## config.mk

```make
export PLATFORM = asap7
export DESIGN_NAME = seq_gen_flat
export DESIGN_NICKNAME = d
export VERILOG_FILES = /design/src/rtl/seq_pkg.sv /design/src/rtl/seq_gen_if.sv /design/src/rtl/seq_lfsr.sv /design/src/rtl/seq_gen.sv /design/src/flat_wrapper.sv
export SDC_FILE = /design/constraint.sdc
export NUM_CORES = 1
export LEC_CHECK = 0
export ABC_AREA = 1
export BUFFER_PORTS_ARGS = -buffer_cell BUFx2_ASAP7_75t_R
export CORE_ASPECT_RATIO = 1.75
export CORE_MARGIN = 2.5
export CORE_UTILIZATION = 49
export CORNER = TC
export CTS_BUF_LIST = BUFx8_ASAP7_75t_R
export DETAILED_ROUTE_END_ITERATION = 8
export PLACE_DENSITY = 0.78
export SKIP_LAST_GASP = 1
export SLEW_MARGIN = 20
export SYNTH_ARGS = -nofsm -noshare
export SYNTH_HDL_FRONTEND = slang
export SYNTH_SLANG_ARGS = --single-unit
```

## constraint.sdc

```tcl
# times in ps, capacitances in fF
create_clock -name clk -period 250 [get_ports clk]
set_clock_uncertainty 10 [all_clocks]
set_input_delay 12.5 -clock clk [delete_from_list [all_inputs] [get_ports clk]]
set_output_delay 12.5 -clock clk [all_outputs]
set_load 3 [all_outputs]
```

## src/rtl/seq_pkg.sv

```systemverilog
// Shared types and constants for the Genius colour-sequence source.
// Holds the FSM state enum, LFSR constants, the classic colour table
// and the width helpers used to size ports from the parameters.
package seq_pkg;

  typedef enum logic [1:0] {
    S_IDLE = 2'd0,
    S_PLAY = 2'd1,
    S_DONE = 2'd2
  } state_t;

  localparam logic [15:0] LFSR_MASK    = 16'hB400;
  localparam logic [15:0] SEED_DEFAULT = 16'h0001;

  // Classic 16-entry game sequence, one-hot over four colours.
  localparam logic [3:0] CLASSIC_TBL [16] = '{
    4'b0001, 4'b0100, 4'b0010, 4'b1000,
    4'b0001, 4'b1000, 4'b0100, 4'b1000,
    4'b0010, 4'b1000, 4'b0001, 4'b0010,
    4'b1000, 4'b0001, 4'b0100, 4'b0010
  };

  // Round-length width: must hold MAX_LEN itself.
  function automatic int len_w(input int max_len);
    return $clog2(max_len + 1);
  endfunction

  // Index width: positions 0..MAX_LEN-1.
  function automatic int idx_w(input int max_len);
    return $clog2(max_len);
  endfunction

  // Colour-code width used to pick bits out of the LFSR.
  function automatic int ck_w(input int n_colors);
    return $clog2(n_colors);
  endfunction

endpackage

```

## src/rtl/seq_gen_if.sv

```systemverilog
// Colour stream interface: one colour per accepted beat.
// Source drives color_valid/color/index/last, sink drives color_ready.
// A beat transfers when color_valid & color_ready.
interface seq_gen_if #(
  parameter int N_COLORS = 4,
  parameter int IDX_W    = 4
);
  logic                color_valid;
  logic                color_ready;
  logic [N_COLORS-1:0] color;
  logic [IDX_W-1:0]    index;
  logic                last;

  modport master (
    output color_valid,
    output color,
    output index,
    output last,
    input  color_ready
  );

  modport slave (
    input  color_valid,
    input  color,
    input  index,
    input  last,
    output color_ready
  );
endinterface

```

## src/rtl/seq_lfsr.sv

```systemverilog
// Galois right-shift LFSR (mask 0xB400) with load and step controls.
// Latency: state updates one cycle after load/step; load wins over step.
// No backpressure: the owner decides when to step.
// Ports: clk, rst (async high), load/load_val, step, state (current value).
module seq_lfsr
  import seq_pkg::*;
#(
  parameter int W = 16
) (
  input  logic         clk,
  input  logic         rst,
  input  logic         load,
  input  logic [W-1:0] load_val,
  input  logic         step,
  output logic [W-1:0] state
);

  always_ff @(posedge clk or posedge rst) begin
    if (rst) begin
      state <= W'(SEED_DEFAULT);
    end else if (load) begin
      state <= load_val;
    end else if (step) begin
      state <= (state >> 1) ^ (state[0] ? W'(LFSR_MASK) : '0);
    end
  end

endmodule

```

## src/rtl/seq_gen.sv

```systemverilog
// Genius colour-sequence source: plays round_len colours from a table or seeded LFSR.
// Latency: start in cycle T gives the first colour valid in T+1; one colour per cycle.
// Backpressure: colour/index/last hold while color_ready is low; ready only affects next state.
// Ports: clk, rst (async high); seed_load/seed, start/round_len, abort control inputs;
//        cif (master) carries color_valid/color_ready/color/index/last;
//        done (pulse after final accept), busy (not idle), err (pulse on rejected start).
module seq_gen
  import seq_pkg::*;
#(
  parameter  int N_COLORS = 4,
  parameter  int MAX_LEN  = 16,
  parameter  int MODE     = 0,
  parameter  int LFSR_W   = 16,
  localparam int LEN_W    = len_w(MAX_LEN),
  localparam int IDX_W    = idx_w(MAX_LEN),
  localparam int CK       = ck_w(N_COLORS)
) (
  input  logic              clk,
  input  logic              rst,
  input  logic              seed_load,
  input  logic [LFSR_W-1:0] seed,
  input  logic              start,
  input  logic [LEN_W-1:0]  round_len,
  input  logic              abort,
  seq_gen_if.master         cif,
  output logic              done,
  output logic              busy,
  output logic              err
);

  if (MODE == 0 && N_COLORS != 4) begin : g_bad_table
    $error("seq_gen: the classic table needs N_COLORS == 4");
  end
  if (N_COLORS < 2 || N_COLORS > 8) begin : g_bad_colors
    $error("seq_gen: N_COLORS must be 2..8");
  end
  if (MAX_LEN < 2 || MAX_LEN > 256) begin : g_bad_len
    $error("seq_gen: MAX_LEN must be 2..256");
  end
  if (LFSR_W != 16) begin : g_bad_lfsr
    $error("seq_gen: only a 16-bit LFSR is supported");
  end

  state_t              state;
  logic [LFSR_W-1:0]   seed_reg;
  logic [LEN_W-1:0]    len;
  logic [IDX_W-1:0]    idx;
  logic [LFSR_W-1:0]   lfsr;
  logic [N_COLORS-1:0] color_d;
  logic [IDX_W+3:0]    idx_pad;
  logic [3:0]          tbl_idx;

  logic play;
  logic len_ok;
  logic at_last;
  logic lfsr_load;
  logic lfsr_step;

  assign play    = (state == S_PLAY);
  assign len_ok  = (round_len != '0) && (round_len <= LEN_W'(MAX_LEN));
  assign at_last = (LEN_W'(idx) == len - LEN_W'(1));

  // The LFSR is loaded from the seed register as it stood before this cycle,
  // so a seed_load in the same cycle as start only affects the next round.
  assign lfsr_load = (state == S_IDLE) & start & len_ok & ~abort;
  // No step on the final beat: the LFSR only has to cover entries 0..len-1.
  assign lfsr_step = play & cif.color_ready & ~at_last & ~abort;

  seq_lfsr #(.W(LFSR_W)) u_lfsr (
    .clk      (clk),
    .rst      (rst),
    .load     (lfsr_load),
    .load_val (seed_reg),
    .step     (lfsr_step),
    .state    (lfsr)
  );

  always_ff @(posedge clk or posedge rst) begin
    if (rst) begin
      state    <= S_IDLE;
      seed_reg <= LFSR_W'(SEED_DEFAULT);
      len      <= '0;
      idx      <= '0;
      err      <= 1'b0;
    end else begin
      err <= 1'b0;
      if (abort) begin
        state <= S_IDLE;
      end else begin
        case (state)
          S_IDLE: begin
            if (start) begin
              if (len_ok) begin
                len   <= round_len;
                idx   <= '0;
                state <= S_PLAY;
              end else begin
                err <= 1'b1;
              end
            end
            // A zero seed would lock the LFSR, so it is replaced.
            if (seed_load) begin
              seed_reg <= (seed == '0) ? LFSR_W'(SEED_DEFAULT) : seed;
            end
          end
          S_PLAY: begin
            if (cif.color_ready) begin
              if (at_last) begin
                state <= S_DONE;
              end else begin
                idx <= idx + IDX_W'(1);
              end
            end
          end
          S_DONE:  state <= S_IDLE;
          default: state <= S_IDLE;
        endcase
      end
    end
  end

  // Table index wraps every 16 entries regardless of IDX_W.
  assign idx_pad = {4'b0000, idx};
  assign tbl_idx = idx_pad[3:0];

  always_comb begin
    int v;
    color_d = '0;
    v       = int'(lfsr[CK-1:0]);
    if (v >= N_COLORS) begin
      v = v - N_COLORS;
    end
    if (play) begin
      if (MODE == 0) begin
        color_d = N_COLORS'(CLASSIC_TBL[tbl_idx]);
      end else begin
        color_d = N_COLORS'(1) << v;
      end
    end
  end

  assign cif.color_valid = play;
  assign cif.color       = color_d;
  assign cif.index       = play ? idx : '0;
  assign cif.last        = play & at_last;
  assign done            = (state == S_DONE);
  assign busy            = (state != S_IDLE);

  // Only the low CK LFSR bits and low four index bits select a colour.
  logic unused_bits;
  assign unused_bits = ^{lfsr, idx_pad[IDX_W+3:4]};

endmodule
```

## src/flat_wrapper.sv

```systemverilog
// flat-port wrapper written by rule: the top's interface ports become plain ports
module seq_gen_flat import seq_pkg::*;
#(
  parameter  int N_COLORS = 4,
  parameter  int MAX_LEN  = 16,
  parameter  int MODE     = 0,
  parameter  int LFSR_W   = 16,
  localparam int LEN_W    = len_w(MAX_LEN),
  localparam int IDX_W    = idx_w(MAX_LEN),
  localparam int CK       = ck_w(N_COLORS)
)
  (clk, rst, seed_load, seed, start, round_len, abort, done, busy, err, cif_color_valid, cif_color, cif_index, cif_last, cif_color_ready);
  seq_gen_if #(.N_COLORS(N_COLORS)) cif_i ();
  input  logic clk;
  input  logic rst;
  input  logic seed_load;
  input  logic [LFSR_W-1:0] seed;
  input  logic start;
  input  logic [LEN_W-1:0] round_len;
  input  logic abort;
  output logic done;
  output logic busy;
  output logic err;
  output wire logic [$bits(cif_i.color_valid)-1:0] cif_color_valid;
  output wire logic [$bits(cif_i.color)-1:0] cif_color;
  output wire logic [$bits(cif_i.index)-1:0] cif_index;
  output wire logic [$bits(cif_i.last)-1:0] cif_last;
  input wire logic [$bits(cif_i.color_ready)-1:0] cif_color_ready;
  assign cif_color_valid = cif_i.color_valid;
  assign cif_color = cif_i.color;
  assign cif_index = cif_i.index;
  assign cif_last = cif_i.last;
  assign cif_i.color_ready = cif_color_ready;
  seq_gen #(.N_COLORS(N_COLORS), .MAX_LEN(MAX_LEN), .MODE(MODE), .LFSR_W(LFSR_W)) u_core (.clk(clk), .rst(rst), .seed_load(seed_load), .seed(seed), .start(start), .round_len(round_len), .abort(abort), .cif(cif_i), .done(done), .busy(busy), .err(err));
endmodule
```

==> results.cfg, run 1 <==
[routing]
post_drt_wl_per_cell_um = 1.54
m4_length_um = 35
vias_per_cell = 5.30
drc_errors = 0
firstDrtPassIters = 4
vias = 1559
final_antenna_net_count = 0
dr.first_iter.drc_count = 36
wl_m3_um = 269
finalWirelength_um = 453
m2_length_um = 132

[placed_design]
dp_slack_ps = -16.4
portBuffers = 22
dpl_cell_area_um2 = 24.1
dp_hpwl_um = 345
dp.cells = 261
place.gp.congestion = 0.524

[worst_setup_path]
cp.arrival_ps = 255
critPathMaxFanout = 5
cp-start-kind = register
r2r_cells = 9
worstSetupPathType = register to output pin
endpoint_kind = output pin
cp.required_ps = 228

[cts]
clockBufferDepth = 2
cts-root-buf = BUFx8
clock_latency_ps = 43
cts_buffers = 3
h-tree-depth = 1
clkSlewWorstSetupHoldPaths_ps = 12
cts_tree = done
clock_sinks = 12

[logic_synthesis]
avgSynthCellArea_um2 = 0.123
yosys_warnings = 1
synth_top_area_cell = DFFASRHQNx1
yosysSeqAreaShare_pct = 24.6
syn-instance-count = 150
synth_area_um2 = 18.5
synth.top_cell.area_share_pct = 24.6
ys_top_cells_by_area = DFFASRHQNx1, AND3x1, NOR2x1, AOI21x1, OAI21x1
ys_ff_latch = 12
yosysUniqueCellTypes = 30

[floorplanning]
io_pins = 40
fp.dieW_um = 9.65
num_rows = 29
dieArea_um2 = 127
die_h_um = 13.1
start_util_pct = 51.5
core_area_um2 = 35.9

[layout]
fill_cells = 178
design_area_um2 = 27.8
nets = 264
antennaDiodeCount = 0
layout_common_cells = BUFx3, BUFx2, NOR2x1
fin_util_pct = 77.3
layout.cells.non_filler = 294
drive_above_1_share_pct = 52.1
layout_commonest_cell = BUFx3
area_growth_pct = 50.0

[pwr]
combinationalPowerShare_pct = 59.5
p_per_area_nw_per_um2 = 12300
p_seq_share_pct = 18.2
netSwitchingPower_w = 0.000136
power_w = 0.000340
clock_power_share_pct = 22.3
peakVddDrop_mv = 6.14
p_sw_share_pct = 39.9
power.internal_w = 0.000204
p_leak_nw = 26.2

[global_route]
grt_max_degree = 13
grt_pass1_vias = 1665
track_usage_pct = 4.49
grt_pass1_wl_um = 747
grt_overflow = 0

[sta]
final_hold_viol_count = 5
hold_slack_ps = -0.394
rsz0062_at_grt = yes
setup_ws_ps = -27.6
relSlewSlack_pct = 67.0
drv_slew = 0
report.final.setup_viol = 11
clock.fmax_ghz = 3.60
min_period_over_period_pct = 111
final.min_clock_period_ps = 278
worstMarginPinSlew_ps = 106

[run]
max_cap_viol_count = 0

[hold_path]
hold_class = primary input to async pin

[outcome]
status = finished with violations
violations = negative hold slack, negative setup slack
## Yosys cell counts
| master | count |
|---|---|
| INVx2 | 7 |
| NOR2x2 | 6 |
| AO32x1 | 4 |
| TIEHIx1 | 1 |
| BUFx2 | 1 |
| AND3x1 | 15 |
| NAND2x1 | 8 |
| OA21x2 | 1 |
| AO21x1 | 9 |
| INVx4 | 1 |
| AOI211x1 | 1 |
| INVx3 | 2 |
| NAND3x1 | 6 |
| BUFx6f | 3 |
| NAND2x2 | 6 |
| OR2x2 | 1 |
| BUFx4f | 2 |
| AND2x2 | 6 |
| NOR2x1 | 15 |
| NAND3x2 | 2 |
| AND4x1 | 1 |
| XNOR2x1 | 1 |
| AOI21x1 | 9 |
| INVx5 | 1 |
| OAI21x1 | 9 |
| NOR3x2 | 1 |
| INVx1 | 17 |
| XOR2x1 | 1 |
| BUFx3 | 1 |
| DFFASRHQNx1 | 12 |
## power by group through the flow
stage	Combinational (W)	Clock [W]	Sequential, W
detailed placement	0.000169	0	0.0000636
global placement	0.000166	0	0.0000633
finish	0.000202	0.0000760	0.0000618
global route	0.000212	0.0000781	0.0000625
CTS	0.000197	0.0000762	0.0000618
floorplan	0.000129	0	0.0000621
## cell type report
class / count / area (um2) / area share, %
clock buffer: 4 / 0.700 / 2.52
inverter: 28 / 1.55 / 5.56
multi-input combinational: 102 / 11.9 / 42.7
sequential: 12 / 4.55 / 16.4
tap: 58 / 1.69 / 6.09
tie: 12 / 0.525 / 1.89
timing repair buffer: 78 / 6.91 / 24.9
## per-stage QoR
step           hold WS [ps]  setup TNS, ps
4_1_cts                1.82           -181
2_1_floorplan          5.82          -68.0
5_1_grt                2.95           -280
3_5_place_dp           26.7          -77.9
6_report             -0.394           -202
3_3_place_gp           24.8          -57.7
## worst max-delay path, stage by stage (launching register included)
cell and delay (ps):
DFFASRHQNx1 59, BUFx6f 26, NAND3x2 22, BUFx3 24, AOI211x1 11, AOI21x1 26, NOR3x2 19, BUFx6f 23
## logic make-up (layout without fill, tap and decap cells)
| kind of cell | after synthesis | in the layout | synth area share (%) |
|---|---|---|---|
| AO/OA/AOI/OAI | 33 | 33 | 19.6 |
| XOR/XNOR | 2 | 2 | 1.89 |
| buffers and inverters | 35 | 110 | 12.5 |
| flip-flops | 12 | 12 | 24.6 |
| other | 1 | 12 | 0.236 |
| AND/OR/NAND/NOR | 67 | 67 | 41.2 |
## path summary, 6_finish.rpt
check                                     startpoint                         to  slack (ps)
hold reg to reg            u_core.len[3]$_DFFE_PP0P_  u_core.len[3]$_DFFE_PP0P_          70
hold / removal                                   rst       u_core.err$_DFF_PP0_        -0.4
setup / recovery           u_core.len[0]$_DFFE_PP0P_                   cif_last         -28
min in group clk                        round_len[1]  u_core.len[1]$_DFFE_PP0P_           4
max in group asynchronous                        rst  u_core.idx[3]$_DFFE_PP0P_         209
setup reg to reg           u_core.len[0]$_DFFE_PP0P_  u_core.idx[1]$_DFFE_PP0P_         -21
## per-layer routing
layer  track usage (%)  part of all wire [%]  vias to the layer above
M4                1.75                   7.7                       15
M6                   0                     0                        0
M3                10.6                    59                       68
M5                1.70                   3.5                        0
M1                   -                     -                      634
M7                   0                     0                        -
M2                7.34                    29                      842
## sequential cells by signal, summed over array words and instances, names as in the netlist
signal and cells:
u_core.err 1, u_core.idx 4, u_core.len 5, u_core.state 2
## what timing repair did
action | CTS | global route
setup buffers | 16 | 3
setup endpoints to repair | 12 | 12
resized for setup | 15 | 3
hold buffers | 10 | 0
hold endpoints to repair | 19 | 0
pin swaps | 6 | 13
cloned | 0 | 0
Note: power is estimated with default switching activity, not from simulation.
==> inputs of run 2 (changes only) <==
--- a/config.mk
+++ b/config.mk
@@ -7,12 +7,12 @@
 export LEC_CHECK = 0
 export ABC_AREA = 1
 export BUFFER_PORTS_ARGS = -buffer_cell BUFx2_ASAP7_75t_R
-export CORE_ASPECT_RATIO = 1.75
 export CORE_MARGIN = 2.5
 export CORE_UTILIZATION = 49
 export CORNER = TC
 export CTS_BUF_LIST = BUFx8_ASAP7_75t_R
 export DETAILED_ROUTE_END_ITERATION = 8
+export GPL_TIMING_DRIVEN = 0
 export PLACE_DENSITY = 0.78
 export SKIP_LAST_GASP = 1
 export SLEW_MARGIN = 20
==> run 2 against run 1 <==
The run ends with negative setup slack unresolved. Hold slack improved by 0.65 ps. Combinational power decreased by 14%. Final cell count decreased by 14%. Non-clock buffer count fell by 26. Count of clock-buffer cells in the layout unchanged. Sequential power decreased by 1%. Via count down 1.9%. Flip-flop and latch count stayed put. Maximum frequency increased by 0.74%.
==> results.cfg, run 2 (synthesis gave the netlist of run 1 again) <==
[outcome]
status = finished with violations
violations = negative setup slack

[layout]
seqCellArea_um2 = 4.55
fill_cells = 175
regMostFlops = u_core.len
largestRegisters = u_core.len: 5 flops, u_core.idx: 4 flops, u_core.state: 2 flops
drive_above_1_share_pct = 47.1
antennaDiodeCount = 0
area_growth_pct = 37.2
design_area_um2 = 25.4
layout_common_cells = BUFx2, BUFx3, AND3x1, NOR2x1
layout_commonest_cell = BUFx2
multi_input_area_um2 = 12.1
nets = 238
fin_util_pct = 70.1
largest_reg_flops = 5

[sta]
min_period_over_period_pct = 110
worstMarginPinSlew_ps = 106
final.min_clock_period_ps = 276
rsz0062_at_grt = yes
clock.fmax_ghz = 3.63
relSlewSlack_pct = 66.7
drv_slew = 0
setup_ws_ps = -25.5
final_hold_viol_count = 0
report.final.setup_viol = 11

[floorplanning]
fp.dieW_um = 11.1
dieArea_um2 = 124
start_util_pct = 51.1
core_area_um2 = 36.2
io_pins = 40
num_rows = 22
die_h_um = 11.1

[worst_setup_path]
endpoint_kind = output pin
worstSetupPathType = register to output pin
cp.required_ps = 228
r2r_slack_ps = -22
worstSetupEndpoint = cif_last
r2r_cells = 8
cp-startpoint = u_core.len[2]$_DFFE_PP0P_
cp.arrival_ps = 253
r2r_start = u_core.len[2]$_DFFE_PP0P_
critPathMaxFanout = 6
r2r_end = u_core.idx[2]$_DFFE_PP0P_
cp-start-kind = register

[global_route]
grt_pass1_vias = 1541
track_usage_pct = 4.32
grt_max_degree = 13
grt_overflow = 0
grt_pass1_wl_um = 705

[pwr]
p_seq_share_pct = 19.7
p_per_area_nw_per_um2 = 12200
netSwitchingPower_w = 0.000131
combinationalPowerShare_pct = 55.9
peakVddDrop_mv = 4.09
p_leak_nw = 23.1
clock_power_share_pct = 24.4
p_sw_share_pct = 42.4
power_w = 0.000310
power.internal_w = 0.000178

[cts]
h-tree-depth = 1
clockBufferDepth = 2
cts_tree = done
cts-root-buf = BUFx8
clock_latency_ps = 43
clkSlewWorstSetupHoldPaths_ps = 12
clock_sinks = 12
cts_buffers = 3

[routing]
m4_length_um = 28
vias_per_cell = 6.02
final_antenna_net_count = 0
wl_m3_um = 274
finalWirelength_um = 453
vias = 1530
dr.first_iter.drc_count = 22
post_drt_wl_per_cell_um = 1.78
firstDrtPassIters = 3
m2_length_um = 128
drc_errors = 0

[placed_design]
place.gp.congestion = 0.467
dpl_cell_area_um2 = 21.9
portBuffers = 22
dp_hpwl_um = 311

[hold_path]
hold_class = primary input to async pin

[run]
max_cap_viol_count = 0
## run 2: cell types whose count changed in the layout (fill, tap and decap cells not counted)
| cell | delta |
|---|---|
| BUFx3 | -27 |
| INVx6 | +2 |
| AND2x2 | -1 |
| AND2x4 | +1 |
| AND3x2 | -1 |
| AND3x4 | +1 |
| BUFx2 | +1 |
| INVx1 | -1 |
| INVx2 | -1 |
| INVx3 | +1 |
| INVx4 | -1 |
| NOR2x1 | -1 |
| NOR2x2 | +1 |
## run 2: worst min-delay path by stage
| stage | cells after the start | slack, ps | from | endpoint |
|---|---|---|---|---|
| after floorplan | 1 | 6 | start | u_core.err$_DFF_PP0_ |
| after global placement | 2 | 25 | start | u_core.err$_DFF_PP0_ |
| after detailed placement | 2 | 26 | start | u_core.err$_DFF_PP0_ |
| after CTS | 3 | 0.3 | rst | u_core.len[3]$_DFFE_PP0P_ |
| after global routing | 3 | 2 | round_len[1] | u_core.len[1]$_DFFE_PP0P_ |
| final | 3 | 0.3 | rst | u_core.len[3]$_DFFE_PP0P_ |
## run 2: power groups by stage
stage / registers, W / logic, W / clock network [W]
CTS: 0.0000612 / 0.000166 / 0.0000757
floorplan: 0.0000621 / 0.000129 / 0
detailed placement: 0.0000626 / 0.000147 / 0
global placement: 0.0000624 / 0.000144 / 0
global route: 0.0000616 / 0.000180 / 0.0000772
finish: 0.0000611 / 0.000173 / 0.0000756
## run 2: critical path: stages, from the launching register on
cell         delay [ps]
DFFASRHQNx1          76
NAND3x2              39
AOI211x1             21
AOI21x1              27
NOR3x2               20
BUFx3                25
## run 2: routing by layer
metal / GRT usage [%] / vias up / share of wire [%]
M7: 0 / - / 0
M2: 7.67 / 837 / 28
M1: - / 583 / -
M3: 10.1 / 87 / 60
M5: 1.69 / 0 / 4.9
M4: 1.20 / 23 / 6.2
M6: 0 / 0 / 0
## run 2: timing repair
action	CTS	global route
setup endpoints to repair	12	15
hold buffers	10	0
hold endpoints to repair	19	0
pin swaps	17	9
setup buffers	12	3
gates resized for setup	16	11
## run 2: metrics by stage
step / cells / TNS (ps) / setup WS, ps / hold slack (ps)
after global routing: 254 / -242 / -33.0 / 1.92
after global placement: 227 / -141 / -28.9 / 24.7
after floorplan: 161 / -68.0 / -16.2 / 5.82
after CTS: 252 / -131 / -20.0 / 0.272
after detailed placement: 227 / -171 / -35.9 / 26.3
final: 254 / -178 / -25.5 / 0.256
## run 2: area by class of cell
type,count,area share [%]
multi-input combinational,102,47.5
sequential,12,17.9
timing repair buffer,46,15.0
inverter,28,6.54
tap,44,5.05
buffer,6,3.21
clock buffer,4,2.75
tie,12,2.07
==> inputs of run 3 (changes only) <==
--- a/config.mk
+++ b/config.mk
@@ -8,12 +8,11 @@
 export ABC_AREA = 1
 export BUFFER_PORTS_ARGS = -buffer_cell BUFx2_ASAP7_75t_R
 export CORE_MARGIN = 2.5
-export CORE_UTILIZATION = 49
+export CORE_UTILIZATION = 48
 export CORNER = TC
-export CTS_BUF_LIST = BUFx8_ASAP7_75t_R
 export DETAILED_ROUTE_END_ITERATION = 8
 export GPL_TIMING_DRIVEN = 0
-export PLACE_DENSITY = 0.78
+export PLACE_DENSITY = 0.77
 export SKIP_LAST_GASP = 1
 export SLEW_MARGIN = 20
 export SYNTH_ARGS = -nofsm -noshare
==> run 3 against run 2 <==
The flow still finishes with violations (negative setup slack). Clock power is 60% lower. Sequential power is 2% lower. Die area is 1.1% higher. Wire length is 11% lower. Maximum frequency is 2.7% higher. Global-route usage is 0.28 points lower. Flip-flop and latch count stayed put. Hold slack better by 1.7 ps. Combinational power hardly changed. Critical path type unchanged. Critical endpoint unchanged.
==> results.cfg, run 3 (synthesis gave the netlist of run 1 again) <==
[sta]
min_period_over_period_pct = 107
final_hold_viol_count = 0
final.min_clock_period_ps = 268
clock.fmax_ghz = 3.73
report.final.setup_viol = 9
drv_slew = 0
rsz0062_at_grt = yes
worstMarginPinSlew_ps = 107
setup_ws_ps = -18.3
relSlewSlack_pct = 66.4

[worst_setup_path]
cp.arrival_ps = 246
r2r_cells = 10
critPathBufInv = 2
critPathMaxFanout = 6
r2r_slack_ps = -15
cpLargestDelayFamily = simple AND/OR/NAND/NOR gates
r2r_end = u_core.idx[2]$_DFFE_PP0P_
slowest_delay_ps = 62
r2r_start = u_core.len[0]$_DFFE_PP0P_
worstSetupPathType = register to output pin
endpoint_kind = output pin
worst_path_most_repeated_cell = BUFx6f
cp-start-kind = register
cpMaxStageDelayCell = DFFASRHQNx1
cp.required_ps = 228
path_cells = BUFx6f > NAND3x2 > AND3x1 > OAI21x1 > NOR3x2 > BUFx6f

[cts]
cts-root-buf = BUFx2
clkSlewWorstSetupHoldPaths_ps = 21
cts_buffers = 3
clockBufferDepth = 2
cts_tree = done
clock_sinks = 12
h-tree-depth = 1
clock_latency_ps = 41

[floorplanning]
start_util_pct = 50.6
core_area_um2 = 36.6
die_h_um = 11.2
fp.dieW_um = 11.2
io_pins = 40
dieArea_um2 = 126
num_rows = 22

[pwr]
power_w = 0.000262
p_per_area_nw_per_um2 = 10400
p_leak_nw = 22.7
peakVddDrop_mv = 2.47

[placed_design]
dp_hpwl_um = 315
portBuffers = 22
place.gp.congestion = 0.472
dp.cells = 227

[layout]
nets = 243
regMostFlops = u_core.len
seqCellArea_um2 = 4.55
fill_cells = 186
area_growth_pct = 36.0
layout.cells.non_filler = 258
largest_reg_flops = 5
largestRegisters = u_core.len: 5 flops, u_core.idx: 4 flops, u_core.state: 2 flops
layout_commonest_cell = BUFx2
multi_input_area_um2 = 12.0
antennaDiodeCount = 0
drive_above_1_share_pct = 47.2
layout_common_cells = BUFx2, BUFx3, AND3x1

[routing]
vias_per_cell = 5.83
finalWirelength_um = 402
drc_errors = 0
dr.first_iter.drc_count = 41
wl_m3_um = 218
m4_length_um = 34
m2_length_um = 129
final_antenna_net_count = 0
firstDrtPassIters = 3
vias = 1503
post_drt_wl_per_cell_um = 1.56

[outcome]
status = finished with violations
violations = negative setup slack

[global_route]
grt_max_degree = 13
track_usage_pct = 4.04
grt_overflow = 0
grt_pass1_vias = 1449
grt_pass1_wl_um = 666

[hold_path]
hold_class = primary input to register
hp-start = round_len[1]
hold_depth = 3
holdPathEnd = u_core.len[1]$_DFFE_PP0P_

[run]
max_cap_viol_count = 0
## run 3: worst max-delay path by stage
stage	startpoint	to	slack, ps	depth (start not counted)
floorplan	u_core.state[0]$_DFFE_PP0P_	u_core.idx[2]$_DFFE_PP0P_	-16	8
detailed placement	u_core.state[0]$_DFFE_PP0P_	u_core.idx[1]$_DFFE_PP0P_	-36	8
global placement	u_core.state[0]$_DFFE_PP0P_	u_core.idx[2]$_DFFE_PP0P_	-29	8
finish	u_core.len[0]$_DFFE_PP0P_	cif_last	-18	6
global route	u_core.len[1]$_DFFE_PP0P_	cif_last	-28	7
CTS	u_core.idx[3]$_DFFE_PP0P_	cif_last	-21	6
## run 3: cell type report
class                   count  area share, %
plain buffers               6           3.47
clock buffers               3          0.869
inverters                  28           6.43
multi-input cells         102           47.5
flip-flops and latches     12           18.1
well taps                  44           5.10
tie cells                  12           2.08
repair buffers             51           16.5
## run 3: worst min-delay path, cell delays in order
cell and delay (ps):
BUFx2 15, BUFx2 20, AO21x1 21
## run 3: where the power goes
part	total, W	internal (W)	switching, W
registers	0.0000598	0.0000530	0.00000683
clock network	0.0000304	0.0000124	0.0000180
logic	0.000171	0.0000710	0.000100
total	0.000262	0.000136	0.000125
## run 3: metrics by stage
step | worst slack [ps] | hold slack (ps) | area [um2] | utilization (%) | setup TNS, ps
after global placement | -29.2 | 24.7 | 21.9 | 59.9 | -141
final | -18.3 | 2.00 | 25.2 | 68.9 | -127
after detailed placement | -36.0 | 25.5 | 21.9 | 59.9 | -173
after CTS | -21.0 | 1.66 | 24.0 | 65.7 | -118
after floorplan | -16.2 | 5.82 | 19.0 | - | -68.0
after global routing | -27.9 | 0.702 | 25.2 | 68.9 | -211
## run 3: repair_timing
item	CTS	global route
hold buffers	11	0
endpoints found under the hold margin	20	0
setup buffers	9	9
pin swaps	13	12
endpoints found under the setup margin	13	15
gates resized for setup	15	7
## run 3: metal layers
metal | vias up | global-route usage [%] | share of wire (%)
M7 | - | 0 | 0
M6 | 0 | 0 | 0
M5 | 0 | 1.44 | 4.7
M4 | 20 | 1.70 | 8.5
M3 | 76 | 9.06 | 54
M2 | 815 | 7.24 | 32
M1 | 592 | - | -
